$ cat src/rtl/instr_decoder.sv
// instr_decoder: single-cycle registered instruction decoder for the CGRA
// front end. Each 32-bit word is split into fields according to the format
// selected by its 3-bit opcode. Every word is decoded on its own.
// Optional feature: define DECODER_ILLEGAL_EN to add the registered
// 'illegal' output flagging opcodes 110 and 111.
module instr_decoder (
  input  logic        clk,
  input  logic        rst_n,
  input  logic [31:0] instruction,
  output logic [2:0]  op,
  output logic [1:0]  prefix,
  output logic [3:0]  funct,
  output logic [6:0]  nalloc,
  output logic        endF,
  output logic        immab,
  output logic [5:0]  immlo,
  output logic [25:0] immhi,
  output logic [9:0]  offset,
  output logic [5:0]  ta1,
  output logic [5:0]  ta2,
  output logic [5:0]  ta3,
  output logic [5:0]  ta4,
  output logic [1:0]  tt1,
  output logic [1:0]  tt2,
  output logic [1:0]  tt3,
  output logic [1:0]  tt4
`ifdef DECODER_ILLEGAL_EN
  ,
  output logic        illegal
`endif
);

  typedef enum logic [2:0] {
    OP_ALU   = 3'b000,
    OP_LOAD  = 3'b001,
    OP_STORE = 3'b010,
    OP_TPFX  = 3'b011,
    OP_IPFX  = 3'b100,
    OP_FRAG  = 3'b101
  } opcode_e;

  logic [2:0]  d_op;
  logic [1:0]  d_prefix;
  logic [3:0]  d_funct;
  logic [6:0]  d_nalloc;
  logic        d_endf;
  logic        d_immab;
  logic [5:0]  d_immlo;
  logic [25:0] d_immhi;
  logic [9:0]  d_offset;
  logic [5:0]  d_ta1, d_ta2, d_ta3, d_ta4;
  logic [1:0]  d_tt1, d_tt2, d_tt3, d_tt4;
  logic        d_illegal;

  // Decode the current word; every field not used by the format stays 0
  always_comb begin
    d_op      = instruction[31:29];
    d_prefix  = '0;
    d_funct   = '0;
    d_nalloc  = '0;
    d_endf    = 1'b0;
    d_immab   = 1'b0;
    d_immlo   = '0;
    d_immhi   = '0;
    d_offset  = '0;
    d_ta1     = '0;
    d_ta2     = '0;
    d_ta3     = '0;
    d_ta4     = '0;
    d_tt1     = '0;
    d_tt2     = '0;
    d_tt3     = '0;
    d_tt4     = '0;
    d_illegal = 1'b0;
    case (instruction[31:29])
      OP_ALU, OP_LOAD: begin
        d_funct  = instruction[28:25];
        d_immab  = instruction[24];
        d_immlo  = instruction[23:18];
        d_prefix = instruction[17:16];
        d_tt1    = instruction[15:14];
        d_ta1    = instruction[13:8];
        d_tt2    = instruction[7:6];
        d_ta2    = instruction[5:0];
      end
      OP_STORE: begin
        d_funct  = instruction[28:25];
        d_immab  = instruction[24];
        d_immlo  = instruction[23:18];
        d_offset = instruction[9:0];
      end
      OP_TPFX: begin
        d_tt3 = instruction[15:14];
        d_ta3 = instruction[13:8];
        d_tt4 = instruction[7:6];
        d_ta4 = instruction[5:0];
      end
      OP_IPFX: begin
        d_immhi = instruction[25:0];
      end
      OP_FRAG: begin
        d_endf   = instruction[28];
        d_nalloc = instruction[6:0];
      end
      default: begin
        d_illegal = 1'b1;
      end
    endcase
  end

  // Output registers; reset clears everything, including op, and wins over decode
  always_ff @(posedge clk) begin
    if (!rst_n) begin
      op     <= '0;
      prefix <= '0;
      funct  <= '0;
      nalloc <= '0;
      endF   <= 1'b0;
      immab  <= 1'b0;
      immlo  <= '0;
      immhi  <= '0;
      offset <= '0;
      ta1    <= '0;
      ta2    <= '0;
      ta3    <= '0;
      ta4    <= '0;
      tt1    <= '0;
      tt2    <= '0;
      tt3    <= '0;
      tt4    <= '0;
    end else begin
      op     <= d_op;
      prefix <= d_prefix;
      funct  <= d_funct;
      nalloc <= d_nalloc;
      endF   <= d_endf;
      immab  <= d_immab;
      immlo  <= d_immlo;
      immhi  <= d_immhi;
      offset <= d_offset;
      ta1    <= d_ta1;
      ta2    <= d_ta2;
      ta3    <= d_ta3;
      ta4    <= d_ta4;
      tt1    <= d_tt1;
      tt2    <= d_tt2;
      tt3    <= d_tt3;
      tt4    <= d_tt4;
    end
  end

`ifdef DECODER_ILLEGAL_EN
  // Registered invalid-opcode flag, aligned with the other outputs
  always_ff @(posedge clk) begin
    if (!rst_n) illegal <= 1'b0;
    else        illegal <= d_illegal;
  end
`else
  logic unused_illegal;
  assign unused_illegal = d_illegal;
`endif

endmodule

$ cat config.mk
export PLATFORM = ihp-sg13g2
export DESIGN_NAME = instr_decoder
export DESIGN_NICKNAME = d
export VERILOG_FILES = /design/src/rtl/instr_decoder.sv
export SDC_FILE = /design/constraint.sdc
export NUM_CORES = 1
export LEC_CHECK = 0
export BUFFER_PORTS_ARGS = -buffer_cell sg13g2_buf_2
export CAP_MARGIN = 20
export CORE_MARGIN = 25
export CORE_UTILIZATION = 54
export CTS_CLUSTER_DIAMETER = 80
export DETAILED_ROUTE_END_ITERATION = 7
export PLACE_DENSITY = 0.94
export SLEW_MARGIN = 20
export SYNTH_ARGS = -nofsm -noshare
export SYNTH_HDL_FRONTEND = slang
export SYNTH_SLANG_ARGS = --single-unit
$ cat constraint.sdc
create_clock -name clk -period 1.85 [get_ports clk]
set_clock_uncertainty 0.2 [all_clocks]
set_input_delay 0.4625 -clock clk [delete_from_list [all_inputs] [get_ports clk]]
set_output_delay 0.4625 -clock clk [all_outputs]
set_load 0.1 [all_outputs]
* Yosys cells after proc, flatten, opt, wreduce, memory -nomap -nowiden *
Index checks and enable logic that the tools add are counted.

storage, ports and cells
  register bits = 92
  bits in latches = 0
  RAM bits = 0
  bits in read-only memories = 0
  output and inout port bits = 92
  logic and storage cells = 31
  memories = 0

cells by class
  add/sub/neg operators = 0
  $mul = 0
  divide/modulo/power cells = 0
  order comparisons = 0
  equal/unequal tests = 5
  shifts and indexed selects = 0
  mux-type cells = 0
  bitwise gates (word level) = 0
  reduce and logical (&&, ||, !) cells = 9

operators by type and width
  kind                                                                   number
  2-bit AND reduction                                                    6
  3-bit by 2-bit equality test with 1-bit output, second input constant  2
  3-bit equality test, second input constant                             2
  3-bit by 1-bit equality test with 1-bit output, second input constant  1
  3-bit logical NOT                                                      1
  3-bit OR reduction                                                     1
  2-bit OR reduction                                                     1

* Logic depth before layout (Yosys ltp) *
Gate-level depths: netlist of run 1.

  depth in word-level cells = 3
  depth in mapped cells = 4
  gate-level depth less buffers = 2

* Worst setup path before layout of run 1 *
No wires, ideal clock.

  kind = input to register
  from = input port instruction[31]
  to = register offset[4]
  data arrival time = 0.800 ns
  path slack = 0.723 ns
  stages on the path = 4
  buffers on the path = 2
  cell sequence = nand2b_2 -> buf_8 -> buf_16 -> nor3_2

between the ends
  word-level cells in the longest chain between the ends = 2

RTL lines
  what                                            RTL line  source
  from (decl)                                     9         input logic [31:0] instruction,
  3-bit by 2-bit equality test with 1-bit output  75        case (instruction[31:29])
  2-bit AND reduction (no line)                   --
  to (signal assigned)                            140       offset <= d_offset;
  to (decl)                                       18        output logic [9:0] offset,

No other way between the ends.
A chain may end at the register's enable or synchronous reset.

* Final worst setup path of run 1 *
  from = register ta1[4]
  to = output port ta1[4]

RTL lines
  what                    RTL line  source
  from (decl)             19        output logic [5:0] ta1,
  from (signal assigned)  141       ta1 <= d_ta1;

No word-level cell between the ends.

==> metrics, run 1 <==
Synth-to-Final Area Change 32.6%; share of post-route cells with drive strength above 1 37.4%; Final Critical Period 1420 ps; most frequent cell after synthesis dfrbpq_1; nets about 520; critical path's slowest cell buf_2; Synth area leaders dfrbpq_1 73%, nor3_2 8.9%, nor3_1 8.0%; Peak Freq a little over 0.7 GHz; drt first pass iters 4; Worst Hold Endpoint funct[1]; WL/cell 28.4 µm; post-route ant nets 0; hold buffer count at CTS 0; initial antenna violation count 0; Post-Synthesis Cells approximately 240; vias in the first global route 2515; postcts setup bufs 0; worst path required time between 1000 and 1500 ps; DR vias/cell between 4 and 5; Die H 157 µm; max-fanout violation count 1; Placed Cells 463; Netlist cell types 14; Ports around 130; RSZ-0062 raised after global routing no; Clk pin slew, worst setup/hold paths 30 ps; leakage approximately 220 nW; Top FF cell, synth dfrbpq_1; Levels on crit path 1; register area share after synthesis 72.6%; synthesized cell area 6210 µm²; first-pass GRT wire length 19.6 mm; final setup TNS 0 ps; Crit. End Element output pin; Well-Tap Cells 0; via count 2344; Die ar. 24700 µm²; fin. max-slew vios 0; CTS sink cnt 92; Detailed Place HPWL 11.2 mm; Core Area between 10000 and 15000 µm²; synthesized flop and latch total 92; Setup-failing EPs final 0; worst min-delay path class in -> reg; residual DRC count 0; GRT overflow 0; Mapped Avg Cell Area 26.1 µm²; Initial Utilization 57.1%; critical path arrival 760 ps; maximum VDD drop 9.82 mV; cells along the critical path buf_2; Placer Congestion around 0.6; total CTS buffers 17; final wirelength between 10 and 15 mm; status complete, but fails checks; CTS Root Buffer Type buf_4; Slowest Stage Delay on Critical Path 230 ps; Hold Startpoint instruction[26]; post-synth top area share 72.6%; max cap viols 0; ANT cells 0; Final Hold Viols 0; top cells by count, synth 92 x dfrbpq_1, 55 x nor3_1, 34 x nor3_2; die width about 160 µm; relative slew slack around nine tenths; H-Tree Depth 4; Slew @ Worst Pin ~280 ps; yosys warns 1; First DRT Iteration DRCs 187; post-cts resize count 0; Bufs and invs on worst path 1; Synth area leader dfrbpq_1; largest net degree at the start of global routing 17; Clock Path Buffers 2; total track usage 7.67%; post-route insts no fill 484; final period utilization roughly three quarters; Core Util, Final 75.6%; Hold Path Depth 3; row cnt 27; P per Cell Area around 510 nW/µm²; CTS tree done; Worst Setup Start Kind register; failing checks max-fanout violations; PortBufs 125; CP max FO 1; fillcell total 425; WS Path Type reg -> out; cell family with the largest share of critical-path delay buffers and inverters
flip-flops by register name (all words and copies together), names as in the netlist, 3 cells and up:
name,flops
funct,4
immhi,26
immlo,6
nalloc,7
offset,10
op,3
ta1,6
ta2,6
ta3,6
ta4,6
area by class of cell:
class	count	area (µm²)	share of cell area, %
Clock buffer	17	392	4.76
Tie cell	92	668	8.12
Sequential cell	92	4510	54.8
Clock inverter	4	21.8	0.265
Timing Repair Buffer	151	1320	16.1
Inverter	30	163	1.99
Multi-Input combinational cell	98	1150	14.0
power by group:
| group | switching, mW | internal (mW) | total, mW |
|---|---|---|---|
| Clock | 0.460 | 0.658 | 1.12 |
| Sequential | 0.00772 | 2.74 | 2.75 |
| Combinational | 0.263 | 0.0630 | 0.326 |
| Total | 0.731 | 3.46 | 4.19 |
logic make-up after synthesis:
kind of cell	share of synthesized area (%)
DFF	72.6
buffers and inverters	8.71
other	0.117
and+or+nand+nor	18.5
stage by stage:
stage	total power [mW]	hold slack, ps	setup slack [ps]	area, µm²
after floorplan	3.03	349	723	6870
after global placement	3.09	421	417	7810
after detailed placement	3.09	424	371	7810
after CTS	4.21	72.4	419	8230
after global routing	4.31	67.2	390	8230
final	4.19	84.2	432	8230
placed cells by master, fill, tap and decap left out, drive strengths merged:
cell	synthesis	routed
or2	1	1
buf	17	168
dfrbpq	92	92
nand2	2	2
and2	3	3
inv	30	34
nor3	89	89
tiehi	1	92
nand2b	3	3
how the worst max path moves through the flow:
stage	from	end	slack [ps]
5_1_grt	ta1[4]	ta1[4]	390
3_3_place_gp	rst_n	immhi[20]	420
3_5_place_dp	rst_n	immhi[21]	370
2_1_floorplan	instruction[31]	offset[4]	720
6_report	ta1[4]	ta1[4]	430
4_1_cts	immhi[16]	immhi[16]	420
routing by layer:
| layer | routed length [µm] | track usage [%] |
|---|---|---|
| Metal4 | 170 | 0 |
| Metal3 | 5900 | 11.8 |
| Metal5 | 0 | 0 |
| Metal2 | 7660 | 19.7 |
Power figures use the tool's default switching activity.
==> run 2, diff against run 1 <==
--- a/config.mk
+++ b/config.mk
@@ -8,10 +8,10 @@
 export BUFFER_PORTS_ARGS = -buffer_cell sg13g2_buf_2
 export CAP_MARGIN = 20
 export CORE_MARGIN = 25
-export CORE_UTILIZATION = 54
+export CORE_UTILIZATION = 45
 export CTS_CLUSTER_DIAMETER = 80
 export DETAILED_ROUTE_END_ITERATION = 7
-export PLACE_DENSITY = 0.94
+export PLACE_DENSITY = 0.84
 export SLEW_MARGIN = 20
 export SYNTH_ARGS = -nofsm -noshare
 export SYNTH_HDL_FRONTEND = slang
==> constraint.sdc (replaced) <==
create_clock -name clk -period 1.3 [get_ports clk]
set_clock_uncertainty 0.2 [all_clocks]
set_input_delay 0.325 -clock clk [delete_from_list [all_inputs] [get_ports clk]]
set_output_delay 0.325 -clock clk [all_outputs]
set_load 0.1 [all_outputs]
==> run 2 against run 1 <==
  * The flow still finishes with violations (max-fanout violations)
  * First-iteration DRC count fell by 28%
  * Critical endpoint is now ta3[1]
  * Highest routed layer unchanged
  * Global-route usage fell by 0.98 points
  * Cell count is 4.8% higher
  * Sequential share of layout area is 3.7 points lower
  * Worst setup slack got worse by 390 ps
  * Via count is 1.6% lower
  * Combinational power grew 60%
  * Count of clock-buffer cells in the layout unchanged
  * Non-clock buffer count is 23 higher
==> metrics, run 2 (synthesis gave the netlist of run 1 again) <==
status complete, but fails checks; failing checks max-fanout violations; Metal3 routed WL 5.80 mm (-1.6%); CTS Root Buffer Type buf_4; combinational share of power 8.6% (+0.8 points); Core Util, Final 66.7% (-8.9 points); Initial Utilization 46.9% (-10 points); Slowest Stage Delay on Critical Path 220 ps (about the same); WS Path Type reg -> out; Hold Path Depth 2 (-1); First DRT Iteration DRCs 135 (-28%); final wirelength 13.7 mm (about the same); Worst Setup Start Kind register; internal power 4.98 mW (+44%); Worst Hold Endpoint op[1]; Die ar. 28000 µm² (+13%); commonest non-fill, non-tap cells in the layout 99 x buf_2, 92 x dfrbpq_1, 92 x tiehi, 55 x nor3_1, 40 x buf_4; worst min-delay path class in -> reg; largest net degree at the start of global routing 17 (unchanged); Largest register FFs 26 (unchanged); final setup TNS 0 ps (unchanged); Net Switching 1.05 mW (+44%); CP max FO 1 (unchanged); Synth-to-Final Area Change 42.3%; die width 167 µm (+6.5%); Detailed Place HPWL 10.9 mm (-2.0%); CTS tree done; P per Cell Area 683 nW/µm² (+34%); Seq pwr share 64.9% (-0.6 points); Bufs and invs on worst path 1 (unchanged); cell family with the largest share of critical-path delay buffers and inverters; GRT overflow 0 (unchanged); leakage 340 nW (+52%); Metal4 WL post-DR 84 µm (-51%); Clock Path Buffers 2 (unchanged); DR vias/cell 4.55 (-6.1%); Well-Tap Cells 0 (unchanged); Sw Share 17.4% (-0.035 points); Placer Congestion 0.556 (-8.3%); cells along the critical path buf_2; ANT cells 0 (unchanged); worst setup margin 45.5 ps (-386 ps); Final Hold Viols 0 (unchanged); vias in the first global route 2514 (-0.040%); critical path's slowest cell buf_2; via count 2306 (-1.6%); initial antenna violation count 0 (unchanged); worst path required time 770 ps (-420 ps); most common cell after layout, fill and taps aside buf_2; Core Area 13200 µm² (+22%); Final Critical Period 1250 ps; WL/cell 27.1 µm (-4.6%); Top Registers immhi: 26 flops, offset: 10 flops, nalloc: 7 flops; Hold Startpoint instruction[30]; Die H 167 µm (+6.5%); total CTS buffers 17 (unchanged); critical path arrival 730 ps (-30 ps); CTS sink cnt 92 (unchanged); WL Metal2 7.84 mm (+2.3%); first-pass GRT wire length 20.0 mm (+1.8%); residual DRC count 0 (unchanged); PortBufs 125 (unchanged); Clk pin slew, worst setup/hold paths 30 ps (about the same); Most flops, register immhi; row cnt 30 (+11%); final period utilization 96.5%; max-fanout violation count 1 (unchanged); maximum VDD drop 7.08 mV (-28%); drt first pass iters 4 (unchanged); Setup-failing EPs final 0 (unchanged); Slew @ Worst Pin 247 ps (-36.1 ps); total track usage 6.68% (-0.98 points); Crit. End Element output pin; post-route ant nets 0 (unchanged); max cap viols 0 (unchanged); nets 539 (+4.5%); fin. max-slew vios 0 (unchanged); H-Tree Depth 4 (unchanged); clock network power share 26.5% (-0.2 points); Peak Freq around 0.8 GHz; post-place setup slack 78.3 ps (-293 ps); share of post-route cells with drive strength above 1 38.1% (+0.67 points); relative slew slack 90.2% (+1.4 points); postcts setup bufs 0 (unchanged); Ports 126 (unchanged)
-- run 2: changes by cell type in the layout (fill, tap and decap cells not counted), sizes merged --
cell | before | now
dlygate4sd3 | 0 | 22
buf | 168 | 169
-- run 2: power by group through the flow --
| stage | logic, mW | registers [mW] | clock network, mW |
|---|---|---|---|
| 2_1_floorplan | 0.162 | 4.15 | 0 |
| 3_3_place_gp | 0.458 | 3.95 | 0 |
| 3_5_place_dp | 0.464 | 3.95 | 0 |
| 4_1_cts | 0.504 | 3.91 | 1.64 |
| 5_1_grt | 0.554 | 3.91 | 1.75 |
| 6_report | 0.520 | 3.91 | 1.60 |
-- run 2: worst max path at each step --
stage / start / endpoint / slack (ps) / cells past startpoint
2_1_floorplan: instruction[31] / offset[4] / 310 / 4
3_3_place_gp: instruction[31] / immlo[1] / 130 / 5
3_5_place_dp: instruction[31] / ta1[1] / 80 / 5
4_1_cts: ta4[4] / ta4[4] / 10 / 1
5_1_grt: immhi[12] / immhi[12] / -10 / 1
6_report: ta3[1] / ta3[1] / 50 / 1
-- run 2: layout make-up --
type,instances,area [µm²]
Tie cell,92,668
Clock inverter,4,21.8
Sequential cell,92,4510
Multi-Input combinational cell,98,1150
Clock buffer,17,392
Timing Repair Buffer,174,1930
Fill cell,617,4400
Inverter,30,163
-- run 2: per-layer routing --
| metal | vias to the layer above | track usage (%) | share of wire (%) |
|---|---|---|---|
| Metal5 | - | 0 | 0 |
| Metal1 | 1298 | - | - |
| Metal2 | 982 | 17.1 | 57 |
| Metal3 | 26 | 10.4 | 42 |
| Metal4 | 0 | 0 | 0.61 |
-- run 2: per-stage QoR --
step	total power [mW]	hold slack [ps]	instances	instance area, µm²
after global placement	4.40	278	464	7870
after detailed placement	4.41	286	464	7870
after global routing	6.21	6.05	507	8830
final	6.03	19.0	507	8830
after CTS	6.05	3.01	506	8630
after floorplan	4.31	211	329	6870
-- run 2: repair_timing --
item,CTS,global route
hold endpoints to repair,40,2
hold buffers,21,1
gates resized for setup,0,34
setup endpoints to repair,0,34
==> run 3, diff against run 2 <==
--- a/config.mk
+++ b/config.mk
@@ -5,10 +5,11 @@
 export SDC_FILE = /design/constraint.sdc
 export NUM_CORES = 1
 export LEC_CHECK = 0
+export ABC_AREA = 1
 export BUFFER_PORTS_ARGS = -buffer_cell sg13g2_buf_2
 export CAP_MARGIN = 20
 export CORE_MARGIN = 25
-export CORE_UTILIZATION = 45
+export CORE_UTILIZATION = 44
 export CTS_CLUSTER_DIAMETER = 80
 export DETAILED_ROUTE_END_ITERATION = 7
 export PLACE_DENSITY = 0.84
==> constraint.sdc (replaced) <==
create_clock -name clk -period 1.3 [get_ports clk]
set_clock_uncertainty 0.2 [all_clocks]
set_input_delay 0.13 -clock clk [delete_from_list [all_inputs] [get_ports clk]]
set_output_delay 0.13 -clock clk [all_outputs]
set_load 0.1 [all_outputs]
==> run 3 against run 2 <==
  * The flow still finishes with violations (max-fanout violations)
  * Count of clock-buffer cells in the layout stayed put
  * Non-clock buffer count is 20 higher
  * Critical path type is now in -> reg
  * Area after synthesis is 7.1% lower
  * Clock power hardly changed
  * Sequential share of layout area is 0.49 points higher
==> metrics, run 3 <==
post-synth top area share 78.2% (+5.5 points); DR vias/cell 4.62 (+1.6%); Die H 164 µm (-1.8%); share of post-route cells with drive strength above 1 29.1% (-9.0 points); final period utilization 95.7% (-0.76 points); Synth area leaders dfrbpq_1 78%, nor3_1 9.3%, inv_1 2.9%; worst min-delay path class in -> reg; die width 164 µm (-1.8%); drt first pass iters 4 (unchanged); Hold Path Depth 4 (+2); nets 565 (+4.8%); largest net degree at the start of global routing 17 (unchanged); max cap viols 0 (unchanged); WS Path Type in -> reg; Final Hold Viols 0 (unchanged); Peak Freq 0.803 GHz (+0.80%); fin. max-slew vios 0 (unchanged); Clock Path Buffers 2 (unchanged); Final Critical Period 1240 ps (-9.93 ps); Synth-to-Final Area Change 51.6%; PortBufs 125 (unchanged); Area after DPL 7510 µm² (-4.6%); Most flops, register immhi; Mapped Avg Cell Area 24.2 µm² (-7.1%); ANT cells 0 (unchanged); maximum VDD drop 5.35 mV (-24%); synthesized cell area 5770 µm² (-7.1%); Post-Synthesis Cells 238 (unchanged); most frequent CP cell dlygate4sd3_1; via count 2462 (+6.8%); H-Tree Depth 4 (unchanged); Levels on crit path 7 (+6); CP max FO 6 (+5); status complete, but fails checks; post-route ant nets 0 (unchanged); Die ar. 27100 µm² (-3.5%); RSZ-0062 raised after global routing no; CTS Root Buffer Type buf_4; Top FF cell, synth dfrbpq_1; Core Area 12500 µm² (-5.7%); final setup TNS 0 ps (unchanged); cell family with the largest share of critical-path delay buffers and inverters; failing checks max-fanout violations; most common cell after layout, fill and taps aside buf_2; WL/cell 26.9 µm (-0.61%); total CTS buffers 17 (unchanged); most frequent cell after synthesis dfrbpq_1; worst path required time 1310 ps (+540 ps); CTS tree done; First DRT Iteration DRCs 177 (+31%); final wirelength 14.3 mm (+4.5%); Well-Tap Cells 0 (unchanged); crit path capture immlo[5]; residual DRC count 0 (unchanged); Crit. End Element register; Largest register FFs 26 (unchanged); GRT overflow 0 (unchanged); post-route insts no fill 533 (+5.1%); CP startpoint rst_n; critical path arrival 1250 ps (+520 ps); max-fanout violation count 1 (unchanged); Pwr Total 6.03 mW (about the same); Synth area leader dfrbpq_1; top cells by count, synth 92 x dfrbpq_1, 59 x nor3_1, 31 x inv_1; yosys warns 1 (unchanged); total track usage 7.40% (+0.72 points); cells along the critical path dlygate4sd3_1, buf_2, inv_1, nor2_1, nand2_2, nor2b_2, dlygate4sd3_1; commonest non-fill, non-tap cells in the layout 126 x buf_2, 92 x dfrbpq_1, 92 x tiehi, 59 x nor3_1, 48 x dlygate4sd3_1; Bufs and invs on worst path 4 (+3); leakage 298 nW (-12%); Worst Setup Start Kind input pin; initial antenna violation count 0 (unchanged); P per Cell Area 690 nW/µm² (+1.0%); row cnt 29 (-3.3%); Slew @ Worst Pin 240 ps (-6.59 ps); critical path's slowest cell dlygate4sd3_1; Clk pin slew, worst setup/hold paths 40 ps (about the same); Slowest Stage Delay on Critical Path 380 ps (+160 ps); Detailed Place HPWL 10.6 mm (-3.0%); register area share after synthesis 78.2% (+5.5 points); relative slew slack 90.4% (+0.26 points); Placed Cells 460 (-0.86%); Netlist cell types 15 (+1); Initial Utilization 46.2% (-0.67 points); CTS sink cnt 92 (unchanged); Setup-failing EPs final 0 (unchanged); Final Instance Area 8740 µm² (-0.95%); first-pass GRT wire length 20.9 mm (+4.8%); Placer Congestion 0.571 (+2.8%); synthesized flop and latch total 92 (unchanged); Top Registers immhi: 26 flops, offset: 10 flops, nalloc: 7 flops; vias in the first global route 2558 (+1.8%); Ports 126 (unchanged)
## run 3: layout make-up
cell class                      instances  area [µm²]
Sequential cell                        92        4510
Fill cell                             554        3730
Timing Repair Buffer                  194        2070
Multi-Input combinational cell        100         893
Tie cell                               92         668
Clock buffer                           17         392
Inverter                               34         191
Clock inverter                          4        21.8
## run 3: kinds of logic after synthesis
kind of cell	count (synthesis)	synth area share, %
and+or+nand+nor	100	15.4
buffers and inverters	45	6.36
other	1	0.126
DFF	92	78.2
## run 3: per-layer routing
metal   routed length [µm]  GRT usage (%)  vias to the layer above
Metal5                   0              0                        -
Metal4                 576          0.238                        0
Metal3                5140           9.31                       70
Metal2                8630           21.5                     1063
Metal1                   -              -                     1329
## run 3: how the worst min path moves through the flow
stage | start | end | slack [ps]
2_1_floorplan | rst_n | op[0] | 9
3_3_place_gp | instruction[27] | funct[2] | 80
3_5_place_dp | instruction[24] | immab | 90
4_1_cts | instruction[29] | op[0] | 110
5_1_grt | instruction[19] | immlo[1] | 110
6_report | instruction[29] | op[0] | 130
## run 3: what timing repair did
action / in CTS / in global routing
setup buffers: 0 / 4
setup endpoints to repair: 0 / 4
endpoints found under the hold margin: 91 / 0
hold buffers: 48 / 0
gates resized for setup: 0 / 2
## run 3: where the power goes
group | total (mW) | switching [mW] | internal, mW
registers | 3.91 | 0.00956 | 3.90
clock network | 1.59 | 0.658 | 0.936
logic | 0.527 | 0.366 | 0.161
total | 6.03 | 1.03 | 5.00
## run 3: per-stage QoR
| stage | setup WS, ps | util (%) | hold WS [ps] |
|---|---|---|---|
| floorplan | 516 | - | 9.35 |
| global placement | 276 | 60.2 | 82.8 |
| detailed placement | 240 | 60.2 | 91.0 |
| CTS | 57.2 | 69.8 | 106 |
| global route | 24.5 | 70.1 | 112 |
| finish | 55.4 | 70.1 | 128 |
